<file path="src/rtl/led_pattern_monitor.sv">
`default_nettype none
// ---------------------------------------------------------------------------
// led_pattern_monitor: receive-side checker for a 10-bit rotating one-hot LED
// bus; optional stall watchdog under macro STALL_TIMEOUT_EN.  Rev 1.0
// ---------------------------------------------------------------------------
module led_pattern_monitor #(
  parameter int LOCK_STEPS   = 3,
  parameter int TIMEOUT_BITS = 24
) (
  input  logic        clk,
  input  logic        rst,
  input  logic        en,
  input  logic        clr_err,
  input  logic [9:0]  leds,
  output logic [3:0]  pos,
  output logic        dir_left,
  output logic        locked,
  output logic [15:0] step_cnt,
  output logic        fault,
  output logic [1:0]  fault_code,
  output logic        stall
);

  typedef enum logic [1:0] {
    S_IDLE    = 2'd0,
    S_ACQUIRE = 2'd1,
    S_LOCKED  = 2'd2,
    S_FAULT   = 2'd3
  } state_t;

  localparam logic [3:0] c_POS_NONE = 4'hF;
  localparam logic [3:0] c_LOCK     = 4'(LOCK_STEPS);

  function automatic logic f_onehot(input logic [9:0] x);
    return (x != 10'd0) && ((x & (x - 10'd1)) == 10'd0);
  endfunction

  function automatic logic [3:0] f_index(input logic [9:0] x);
    logic [3:0] idx;
    idx = c_POS_NONE;
    for (int i = 0; i < 10; i++) begin
      if (x[i]) idx = 4'(i);
    end
    return idx;
  endfunction

  state_t      r_state, w_state_nxt;
  logic [9:0]  r_leds_q, w_leds_q_nxt;
  logic [3:0]  r_pos, w_pos_nxt;
  logic        r_dir_left, w_dir_left_nxt;
  logic [3:0]  r_streak, w_streak_nxt;
  logic [15:0] r_step_cnt, w_step_cnt_nxt;
  logic        r_fault, w_fault_nxt;
  logic [1:0]  r_fault_code, w_fault_code_nxt;

  logic        w_onehot, w_left, w_right, w_step, w_change;
  logic [3:0]  w_idx, w_streak_new;

  assign w_onehot = f_onehot(leds);
  assign w_idx    = f_index(leds);
  assign w_left   = (leds == {r_leds_q[8:0], r_leds_q[9]});
  assign w_right  = (leds == {r_leds_q[0], r_leds_q[9:1]});
  assign w_step   = w_onehot && (w_left || w_right);
  assign w_change = en && (leds != r_leds_q);
  // A step continues the streak unless it reverses an established direction.
  assign w_streak_new = ((r_streak == 4'd0) || (w_left == r_dir_left)) ? r_streak + 4'd1 : 4'd1;

`ifdef STALL_TIMEOUT_EN
  logic [TIMEOUT_BITS-1:0] r_tmo, w_tmo_nxt, w_tmo_inc;
  logic                    r_stall, w_stall_nxt;
  assign w_tmo_inc = r_tmo + 1'b1;
`else
  logic [TIMEOUT_BITS-1:0] w_unused_tmo;
  assign w_unused_tmo = '0;
`endif

  always_comb begin
    w_state_nxt      = r_state;
    w_leds_q_nxt     = r_leds_q;
    w_pos_nxt        = r_pos;
    w_dir_left_nxt   = r_dir_left;
    w_streak_nxt     = r_streak;
    w_step_cnt_nxt   = r_step_cnt;
    w_fault_nxt      = r_fault;
    w_fault_code_nxt = r_fault_code;
`ifdef STALL_TIMEOUT_EN
    w_tmo_nxt        = r_tmo;
    w_stall_nxt      = r_stall;
`endif
    if (en) w_leds_q_nxt = leds;

    if (clr_err) begin
      w_state_nxt      = S_IDLE;
      w_pos_nxt        = c_POS_NONE;
      w_streak_nxt     = 4'd0;
      w_fault_nxt      = 1'b0;
      w_fault_code_nxt = 2'b00;
`ifdef STALL_TIMEOUT_EN
      w_stall_nxt      = 1'b0;
`endif
    end else if (en) begin
      case (r_state)
        S_IDLE: begin
          if (w_onehot) begin
            w_state_nxt  = S_ACQUIRE;
            w_pos_nxt    = w_idx;
            w_streak_nxt = 4'd0;
          end
        end
        S_ACQUIRE, S_LOCKED: begin
          if (w_change) begin
            if (!w_step) begin
              w_state_nxt = S_FAULT;
              w_fault_nxt = 1'b1;
              w_pos_nxt   = c_POS_NONE;
              if (r_fault_code == 2'b00) w_fault_code_nxt = w_onehot ? 2'b10 : 2'b01;
            end else begin
              w_pos_nxt      = w_idx;
              w_step_cnt_nxt = r_step_cnt + 16'd1;
              w_dir_left_nxt = w_left;
              if (r_state == S_ACQUIRE) begin
                w_streak_nxt = w_streak_new;
                if (w_streak_new == c_LOCK) w_state_nxt = S_LOCKED;
              end else if (w_left != r_dir_left) begin
                w_state_nxt  = S_ACQUIRE;
                w_streak_nxt = 4'd1;
              end
            end
          end
`ifdef STALL_TIMEOUT_EN
          else if (r_state == S_LOCKED) begin
            w_tmo_nxt = w_tmo_inc;
            if (w_tmo_inc == {TIMEOUT_BITS{1'b1}}) begin
              w_stall_nxt  = 1'b1;
              w_state_nxt  = S_ACQUIRE;
              w_streak_nxt = 4'd0;
            end
          end
          if (w_change) w_tmo_nxt = '0;
`endif
        end
        S_FAULT: begin
          w_pos_nxt = c_POS_NONE;
        end
      endcase
    end
`ifdef STALL_TIMEOUT_EN
    if (w_state_nxt != S_LOCKED) w_tmo_nxt = '0;
`endif
  end

  always_ff @(posedge clk) begin
    if (rst) begin
      r_state      <= S_IDLE;
      r_leds_q     <= 10'd0;
      r_pos        <= c_POS_NONE;
      r_dir_left   <= 1'b0;
      r_streak     <= 4'd0;
      r_step_cnt   <= 16'd0;
      r_fault      <= 1'b0;
      r_fault_code <= 2'b00;
    end else begin
      r_state      <= w_state_nxt;
      r_leds_q     <= w_leds_q_nxt;
      r_pos        <= w_pos_nxt;
      r_dir_left   <= w_dir_left_nxt;
      r_streak     <= w_streak_nxt;
      r_step_cnt   <= w_step_cnt_nxt;
      r_fault      <= w_fault_nxt;
      r_fault_code <= w_fault_code_nxt;
    end
  end

`ifdef STALL_TIMEOUT_EN
  always_ff @(posedge clk) begin
    if (rst) begin
      r_tmo   <= '0;
      r_stall <= 1'b0;
    end else begin
      r_tmo   <= w_tmo_nxt;
      r_stall <= w_stall_nxt;
    end
  end
  assign stall = r_stall;
`else
  assign stall = 1'b0;
`endif

  assign pos        = r_pos;
  assign dir_left   = r_dir_left;
  assign locked     = (r_state == S_LOCKED);
  assign step_cnt   = r_step_cnt;
  assign fault      = r_fault;
  assign fault_code = r_fault_code;

endmodule
`default_nettype wire

</file>
<file path="config.mk">
export PLATFORM = ihp-sg13g2
export DESIGN_NAME = led_pattern_monitor
export DESIGN_NICKNAME = d
export VERILOG_FILES = /design/src/rtl/led_pattern_monitor.sv
export SDC_FILE = /design/constraint.sdc
export NUM_CORES = 1
export LEC_CHECK = 0
export BUFFER_PORTS_ARGS = -buffer_cell sg13g2_buf_2
export CAP_MARGIN = 15
export CORE_ASPECT_RATIO = 1.2
export CORE_MARGIN = 17
export CORE_UTILIZATION = 50
export DETAILED_ROUTE_END_ITERATION = 10
export HOLD_SLACK_MARGIN = 0.1
export PLACE_DENSITY_LB_ADDON = 0.1
export RECOVER_POWER = 25
export SKIP_CTS_REPAIR_TIMING = 1
export SLEW_MARGIN = 20
export SYNTH_ARGS = -nofsm -noshare
export SYNTH_HDL_FRONTEND = slang
export SYNTH_SLANG_ARGS = --single-unit
export TNS_END_PERCENT = 1
</file>
<file path="constraint.sdc">
create_clock -name clk -period 1.9 [get_ports clk]
set_input_delay 0.19 -clock clk [delete_from_list [all_inputs] [get_ports clk]]
set_output_delay 0.19 -clock clk [all_outputs]
set_load 0.01 [all_outputs]
</file>
==> impl_metrics.csv, run 1 <==
group,metric,value,unit
clock_network,clock_latency,0.23,ns
routing,antenna_left,0,
power_and_ir_drop,p_switching,266,uW
flow_run,max-cap-violations,0,
final_layout,final_nets,438,
worst_setup_path,worstSetupPathType,"reg2reg",
global_routing,grt_max_degree,9,
global_routing,antenna_found_initial,0,
power_and_ir_drop,ir_worst_vdd,3.71,mV
global_routing,overflow,0,
worst_setup_path,endpoint_kind,"flip-flop",
yosys,synth_top_cell_area_share,0.394,
clock_network,clkTransAtPathRegs,0.05,ns
yosys,dominantRegCellSynth,"dfrbpq_1",
placement,place_ws,0.0391,ns
floorplan,initial_utilization,0.518,
floorplan,core_area,9600,sq um
routing,drcViolationCount,0,
yosys,seq_area_frac_synth,0.394,
yosys,synth_commonest_cells,"dfrbpq_1 (40), nand2_1 (33), nor2_1 (31)",
timing,fin_ws,0.151,ns
floorplan,die_area,17900,sq um
routing,vias,2452,
status,status,"complete, no violations",
routing,postRouteWirelength,8870,microns
power_and_ir_drop,power_density,290,nW/um^2
yosys,syn_area_per_cell,14.9,sq um
timing,tightest_slew,0.307,ns
timing,skew,0.00699,ns
worst_hold_path,hold_path_depth,3,
timing,drv_slew,0,
timing,drv_fanout,0,
worst_setup_path,start_kind,"flip-flop",
routing,avgRoutedWirePerCell,21.0,microns
clock_network,clock_path_buffers,2,
timing,fmax,0.572,GHz
timing,hold_violations,0,
placement,io_buffers,38,
global_routing,grt_pass1_wl,14700,microns
clock_network,numClockSinks,40,
clock_network,root_buffer,"buf_4",
clock_network,htreeDepth,3,
yosys,yosysMostFrequentCell,"dfrbpq_1",
yosys,synth_seq_cells,40,
timing,fin_crit,1.75,ns
floorplan,die_h,143,microns
worst_setup_path,reg2reg_depth,9,
placement,dpl.hpwl,7080,microns
yosys,synthTopCellsByArea,"dfrbpq_1 (39%), xnor2_1 (5.8%), xor2_1 (5.8%)",
floorplan,die_w,125,microns
power_and_ir_drop,power_leakage,0.267,uW
floorplan,ioPinCount,40,
clock_network,cts_tree,"built",
timing,setup_viol,0,
power_and_ir_drop,power.internal,1360,uW
global_routing,grt.total_usage,0.0728,
placement,gp_congestion,0.466,
yosys,syn_area,4970,sq um
global_routing,grt_pass1_vias,2455,
final_layout,area_growth,13.0,%
routing,dr.pass1.iters,4,
worst_hold_path,hp-class,"in2reg",
timing,relSlewSlack,0.878,
yosys,synth_area_leader_cell,"dfrbpq_1",
floorplan,num_rows,28,
timing,setup_tns,0,ns
worst_setup_path,cp_data_arrival_time,1.84,ns
power_and_ir_drop,swShare,0.163,
power_and_ir_drop,p_clk_frac,0.218,
floorplan,taps,0,
power_and_ir_drop,comb_power_share,0.074,
routing,initialDrtViolationCount,137,
yosys,yosysWarnings,1,
final_layout,drive_above_1_share,0.109,
timing,finalCritPeriodShare,0.920,
routing,viasPerCell,5.81,
worst_setup_path,critPathRequiredTime,1.99,ns
timing,rsz0062_at_grt,"yes",
worst_setup_path,crit_fanout,8,
yosys,netlist_instances,333,
clock_network,numCtsBuffers,9,
final_layout,diodes,0,
power_and_ir_drop,seqPwrFrac,0.708,
yosys,synth_cell_types,32,
## layout by cell type, fill, tap and decap left out, types with 6 or more instances in the layout
cell type	count
inv_1	21
a22oi_1	8
nand4_1	7
buf_1	29
buf_4	10
nor4_1	9
o21ai_1	18
and4_1	6
nand2_1	33
mux2_1	7
nor3_1	8
dfrbpq_1	40
nor2_1	31
buf_2	34
nand3_1	18
xor2_1	20
xnor2_1	20
a21oi_1	23
tiehi	40
and2_1	7
## kinds of logic after synthesis
kind of cell	synth area share
AND/OR/NAND/NOR	0.269
AO/OA/AOI/OAI	0.107
buffers and inverters	0.0843
XOR/XNOR	0.117
flip-flops	0.394
multiplexers	0.0256
other	0.00292
## state kept, by name, summed over array words and instances, names as in the netlist
| name | count |
|---|---|
| r_streak | 4 |
| pos | 4 |
| fault_code | 2 |
| dir_left | 1 |
| step_cnt | 16 |
| fault | 1 |
| r_leds_q | 10 |
| r_state | 2 |
## layout make-up
| class | instances | area [sq um] |
|---|---|---|
| fill | 549 | 3990 |
| multi-input combinational | 247 | 2580 |
| sequential | 40 | 1960 |
| timing repair buffer | 64 | 533 |
| tie | 41 | 298 |
| clock buffer | 9 | 131 |
| inverter | 21 | 114 |
## layer usage
metal	share of wire	global-route usage	wire, microns	vias up
Metal1	-	-	-	1310
Metal2	0.58	0.204	5130	1094
Metal3	0.39	0.100	3470	48
Metal4	0.031	0.00219	275	0
Metal5	0	0	0	-
## worst max-delay path, cell delays in order, from the launching register on
cell and delay, ns:
dfrbpq_1 0.24, xor2_1 0.13, nor4_1 0.18, nand4_1 0.20, a221oi_1 0.23, buf_2 0.17, buf_1 0.18, nand3_1 0.11
a21oi_1 0.09, a221oi_1 0.09
## path summary, 6_finish.rpt
kind,startpoint,endpoint,slack (ns)
worst max-delay path,r_leds_q[3],r_streak[0],0.15
worst min-delay path,leds[4],r_leds_q[4],0.21
worst max register to register,r_leds_q[3],r_streak[0],0.15
worst min register to register,pos[3],pos[3],0.29
## power groups by stage
stage / clock network [uW] / registers (uW) / logic, uW
after global placement: 0 / 1160 / 117
after global routing: 400 / 1150 / 137
after detailed placement: 0 / 1160 / 120
after floorplan: 0 / 1160 / 102
after CTS: 368 / 1150 / 120
final: 354 / 1150 / 121
## per-stage QoR
| stage | util | instances | power (uW) | hold slack, ns | cell area (sq um) |
|---|---|---|---|---|---|
| after floorplan | - | 372 | 1260 | 0.295 | 5250 |
| after global placement | 0.570 | 411 | 1280 | 0.280 | 5480 |
| after detailed placement | 0.570 | 411 | 1280 | 0.284 | 5480 |
| after CTS | 0.584 | 420 | 1640 | 0.176 | 5610 |
| after global routing | 0.585 | 422 | 1690 | 0.198 | 5610 |
| final | 0.585 | 422 | 1630 | 0.211 | 5610 |
No activity file was read; power rests on OpenSTA's default activity.
==> inputs of run 2 (changes only) <==
- CORE_MARGIN: 17 -> default
- PLACE_DENSITY_LB_ADDON: 0.1 -> 0.08
==> run 2 against run 1 <==
  * Register-to-register slack better by 0.04 ns
  * Critical path depth is 1 lower
  * Clock skew is 0.0050 ns higher
  * Highest routed layer unchanged
  * Final cell count stayed put
==> impl_metrics.csv, run 2 (same netlist as run 1, synthesis figures left out) <==
group,metric,value,unit
status,status,"complete, no violations",
worst_setup_path,critPathRequiredTime,2.00,ns
final_layout,final_nets,438,
routing,dr.pass1.iters,4,
timing,hold_violations,0,
timing,fin_ws,0.192,ns
global_routing,grt_pass1_wl,14700,microns
routing,vias,2387,
floorplan,die_h,144,microns
global_routing,overflow,0,
global_routing,grt_pass1_vias,2467,
clock_network,clock_latency,0.23,ns
clock_network,root_buffer,"buf_4",
final_layout,diodes,0,
power_and_ir_drop,power_density,291,nW/um^2
timing,fmax,0.586,GHz
worst_setup_path,reg2reg_depth,8,
global_routing,grt_max_degree,9,
routing,antenna_left,0,
final_layout,final_cell_mix,"tiehi (40), dfrbpq_1 (39), buf_1 (37)",
global_routing,grt.total_usage,0.0711,
timing,drv_slew,0,
placement,io_buffers,38,
placement,place_ws,-0.0000951,ns
final_layout,drive_above_1_share,0.0972,
floorplan,ioPinCount,40,
global_routing,antenna_found_initial,0,
routing,viasPerCell,5.66,
timing,relSlewSlack,0.876,
clock_network,numClockSinks,40,
final_layout,layout_commonest_cell,"tiehi",
timing,setup_viol,0,
flow_run,max-cap-violations,0,
timing,tightest_slew,0.311,ns
power_and_ir_drop,ir_worst_vdd,2.72,mV
clock_network,clkTransAtPathRegs,0.05,ns
worst_setup_path,start_kind,"flip-flop",
floorplan,initial_utilization,0.518,
clock_network,htreeDepth,3,
final_layout,area_growth,13.1,%
timing,rsz0062_at_grt,"no",
timing,skew,0.0119,ns
routing,avgRoutedWirePerCell,21.3,microns
worst_setup_path,crit_fanout,7,
worst_hold_path,hold_path_depth,3,
placement,dpl.hpwl,7060,microns
clock_network,cts_tree,"built",
floorplan,die_w,126,microns
floorplan,taps,0,
placement,dp_cells,411,
floorplan,die_area,18200,sq um
clock_network,numCtsBuffers,9,
routing,postRouteWirelength,9010,microns
power_and_ir_drop,report.power.total,1640,uW
worst_setup_path,cp_data_arrival_time,1.81,ns
timing,finalCritPeriodShare,0.899,
routing,initialDrtViolationCount,150,
final_layout,largest_reg_flops,16,
floorplan,num_rows,28,
floorplan,core_area,9600,sq um
worst_hold_path,hp-class,"in2reg",
timing,drv_fanout,0,
routing,drcViolationCount,0,
worst_setup_path,worstSetupPathType,"reg2reg",
clock_network,clock_path_buffers,2,
power_and_ir_drop,power_leakage,0.266,uW
final_layout,instances_no_fill,422,
worst_setup_path,endpoint_kind,"flip-flop",
timing,fin_crit,1.71,ns
placement,gp_congestion,0.465,
[run 2: cell count changes in the layout (fill, tap and decap cells not counted)]
| cell | change |
|---|---|
| buf_2 | -8 |
| dfrbpq_1 | -1 |
| nor4_2 | +2 |
| dfrbpq_2 | +1 |
| buf_1 | +8 |
| nor4_1 | -2 |
[run 2: through the flow]
step           hold slack [ns]  instance area, sq um     TNS, ns  utilization
2_1_floorplan            0.295                  5250           0            -
3_3_place_gp             0.281                  5470           0        0.570
3_5_place_dp             0.289                  5470  -0.0000951        0.570
4_1_cts                  0.134                  5600           0        0.583
5_1_grt                  0.163                  5620           0        0.586
6_report                 0.174                  5620           0        0.586
[run 2: worst max-delay path, cell delays in order (launching register included)]
cell      delay, ns
dfrbpq_1       0.24
xor2_1         0.13
nor4_1         0.26
nand4_1        0.27
o21ai_1        0.19
nand2_1        0.21
buf_1          0.15
nand4_1        0.06
nand3_1        0.07
[run 2: final timing paths]
kind                    start     endpoint  slack [ns]
hold / removal             en  r_leds_q[3]        0.17
hold reg to reg        pos[3]       pos[3]        0.30
setup / recovery  r_leds_q[2]  r_streak[2]        0.19
setup reg to reg  r_leds_q[2]  r_streak[2]        0.19
[run 2: where the power goes]
part	internal, uW	switching, uW
registers	1140	12.2
logic	48.2	76.1
clock network	174	189
[run 2: layout make-up]
class | instances | area (sq um)
Sequential cell | 40 | 1960
Multi-Input combinational cell | 247 | 2600
Clock buffer | 9 | 131
Tie cell | 41 | 298
Fill cell | 547 | 3980
Inverter | 21 | 114
Timing Repair Buffer | 64 | 519
[run 2: routing by layer]
| metal | track usage | vias to the layer above | share of wire | wire length, microns |
|---|---|---|---|---|
| Metal1 | - | 1307 | - | - |
| Metal2 | 0.192 | 1041 | 0.57 | 5110 |
| Metal3 | 0.101 | 39 | 0.39 | 3550 |
| Metal4 | 0.00101 | 0 | 0.039 | 349 |
| Metal5 | 0 | - | 0 | 0 |
==> inputs of run 3 (changes only) <==
- CAP_MARGIN: 15 -> 5
- CELL_PAD_IN_SITES_DETAIL_PLACEMENT: default -> 0
- CELL_PAD_IN_SITES_GLOBAL_PLACEMENT: default -> 1
- CORE_UTILIZATION: 50 -> 46
==> run 3 against run 2 <==
  * Combinational power decreased by 4%
  * Die area grew 6.4%
  * Critical endpoint is now step_cnt[6]
  * Non-clock buffer count shrank 7
  * First-iteration DRC count down 11%
  * Power is 0.17% lower
==> impl_metrics.csv, run 3 (same netlist as run 1, synthesis figures left out) <==
group,metric,value,unit
worst_setup_path,critPathRequiredTime,2.01,ns
clock_network,clock_latency,0.23,ns
global_routing,overflow,0,
final_layout,area_growth,11.9,%
timing,drv_fanout,0,
timing,rsz0062_at_grt,"no",
final_layout,final_cell_mix,"dfrbpq_1 (40), tiehi (40), nand2_1 (33)",
routing,postRouteWirelength,9100,microns
power_and_ir_drop,report.power.total,1640,uW
power_and_ir_drop,ir_worst_vdd,4.26,mV
routing,viasPerCell,5.68,
floorplan,num_rows,29,
worst_setup_path,start_kind,"flip-flop",
worst_hold_path,hp-class,"in2reg",
routing,initialDrtViolationCount,133,
timing,tightest_slew,0.353,ns
worst_setup_path,crit_path_top_delay_cell,"nand3_1",
timing,relSlewSlack,0.859,
global_routing,grt.total_usage,0.0676,
clock_network,cts_tree,"built",
placement,place_ws,0.0245,ns
timing,finalCritPeriodShare,0.921,
placement,dpl.hpwl,7060,microns
global_routing,grt_max_degree,9,
floorplan,core_area,10400,sq um
final_layout,final_nets,431,
global_routing,grt_pass1_wl,14900,microns
flow_run,max-cap-violations,0,
floorplan,initial_utilization,0.479,
floorplan,die_h,149,microns
worst_setup_path,cp_data_arrival_time,1.86,ns
final_layout,diodes,0,
routing,drcViolationCount,0,
routing,antenna_left,0,
timing,drv_slew,0,
routing,vias,2359,
worst_setup_path,crit_fanout,8,
timing,hold_violations,0,
placement,io_buffers,38,
placement,dp_cells,405,
clock_network,clock_path_buffers,2,
routing,dr.pass1.iters,4,
routing,avgRoutedWirePerCell,21.9,microns
timing,skew,0.00516,ns
status,status,"complete, no violations",
floorplan,taps,0,
global_routing,grt_pass1_vias,2403,
timing,fin_ws,0.149,ns
worst_setup_path,cp_cell_sequence,"xnor2_1 -> nand4_1 -> or3_1 -> a221oi_1 -> nand3_1 -> buf_4 -> nor3_2 -> mux2_1",
final_layout,drive_above_1_share,0.104,
power_and_ir_drop,power_density,294,nW/um^2
clock_network,htreeDepth,3,
worst_setup_path,worstSetupPathType,"reg2reg",
power_and_ir_drop,power_leakage,0.313,uW
global_routing,antenna_found_initial,0,
worst_setup_path,critPathMaxStageDelay,0.25,ns
final_layout,largest_reg_flops,16,
placement,gp_congestion,0.496,
placement,place_area,5430,sq um
final_layout,finalInstanceArea,5560,sq um
timing,fin_crit,1.75,ns
floorplan,ioPinCount,40,
clock_network,root_buffer,"buf_4",
clock_network,numClockSinks,40,
floorplan,die_area,19300,sq um
timing,setup_viol,0,
final_layout,instances_no_fill,415,
clock_network,numCtsBuffers,9,
worst_setup_path,endpoint_kind,"flip-flop",
timing,setup_tns,0,ns
floorplan,die_w,130,microns
clock_network,clkTransAtPathRegs,0.05,ns
timing,fmax,0.571,GHz
-- run 3: power by group --
part           switching, uW  internal [uW]  total, uW
Sequential              11.8           1140       1150
Combinational           73.2           45.9        119
Clock                    192            174        366
Total                    277           1360       1640
-- run 3: metal layers --
metal   wire length (microns)  vias to the layer above  GRT usage
Metal2                   5030                     1039      0.181
Metal3                   3920                       28      0.101
Metal1                      -                     1292          -
Metal4                    138                        0          0
Metal5                      0                        -          0
-- run 3: final timing paths --
path	cells after the start	from	end	slack, ns
setup / recovery	8	r_leds_q[4]	step_cnt[6]	0.15
hold / removal	2	rst	dir_left	0.17
setup reg to reg	8	r_leds_q[4]	step_cnt[6]	0.15
hold reg to reg	2	pos[3]	pos[3]	0.29
-- run 3: worst max-delay path, delay by kind of cell, from the launching register on --
family,cells,cell delay (ns)
and+or+nand+nor,4,0.75
AOI/OAI and AO/OA,1,0.20
muxes,1,0.17
xor gates and xnor gates,1,0.12
buffers and inverters,1,0.16
DFF,1,0.24
-- run 3: through the flow --
| stage | utilization | hold WS [ns] |
|---|---|---|
| 2_1_floorplan | - | 0.295 |
| 3_3_place_gp | 0.524 | 0.284 |
| 3_5_place_dp | 0.524 | 0.284 |
| 4_1_cts | 0.537 | 0.122 |
| 5_1_grt | 0.537 | 0.176 |
| 6_report | 0.537 | 0.174 |
-- run 3: final cells by class --
class | count | area (sq um)
clock buffers | 9 | 131
fillers | 632 | 4800
inverters | 21 | 114
multi-input cells | 247 | 2580
flip-flops and latches | 40 | 1960
tie cells | 41 | 298
repair buffers | 57 | 484
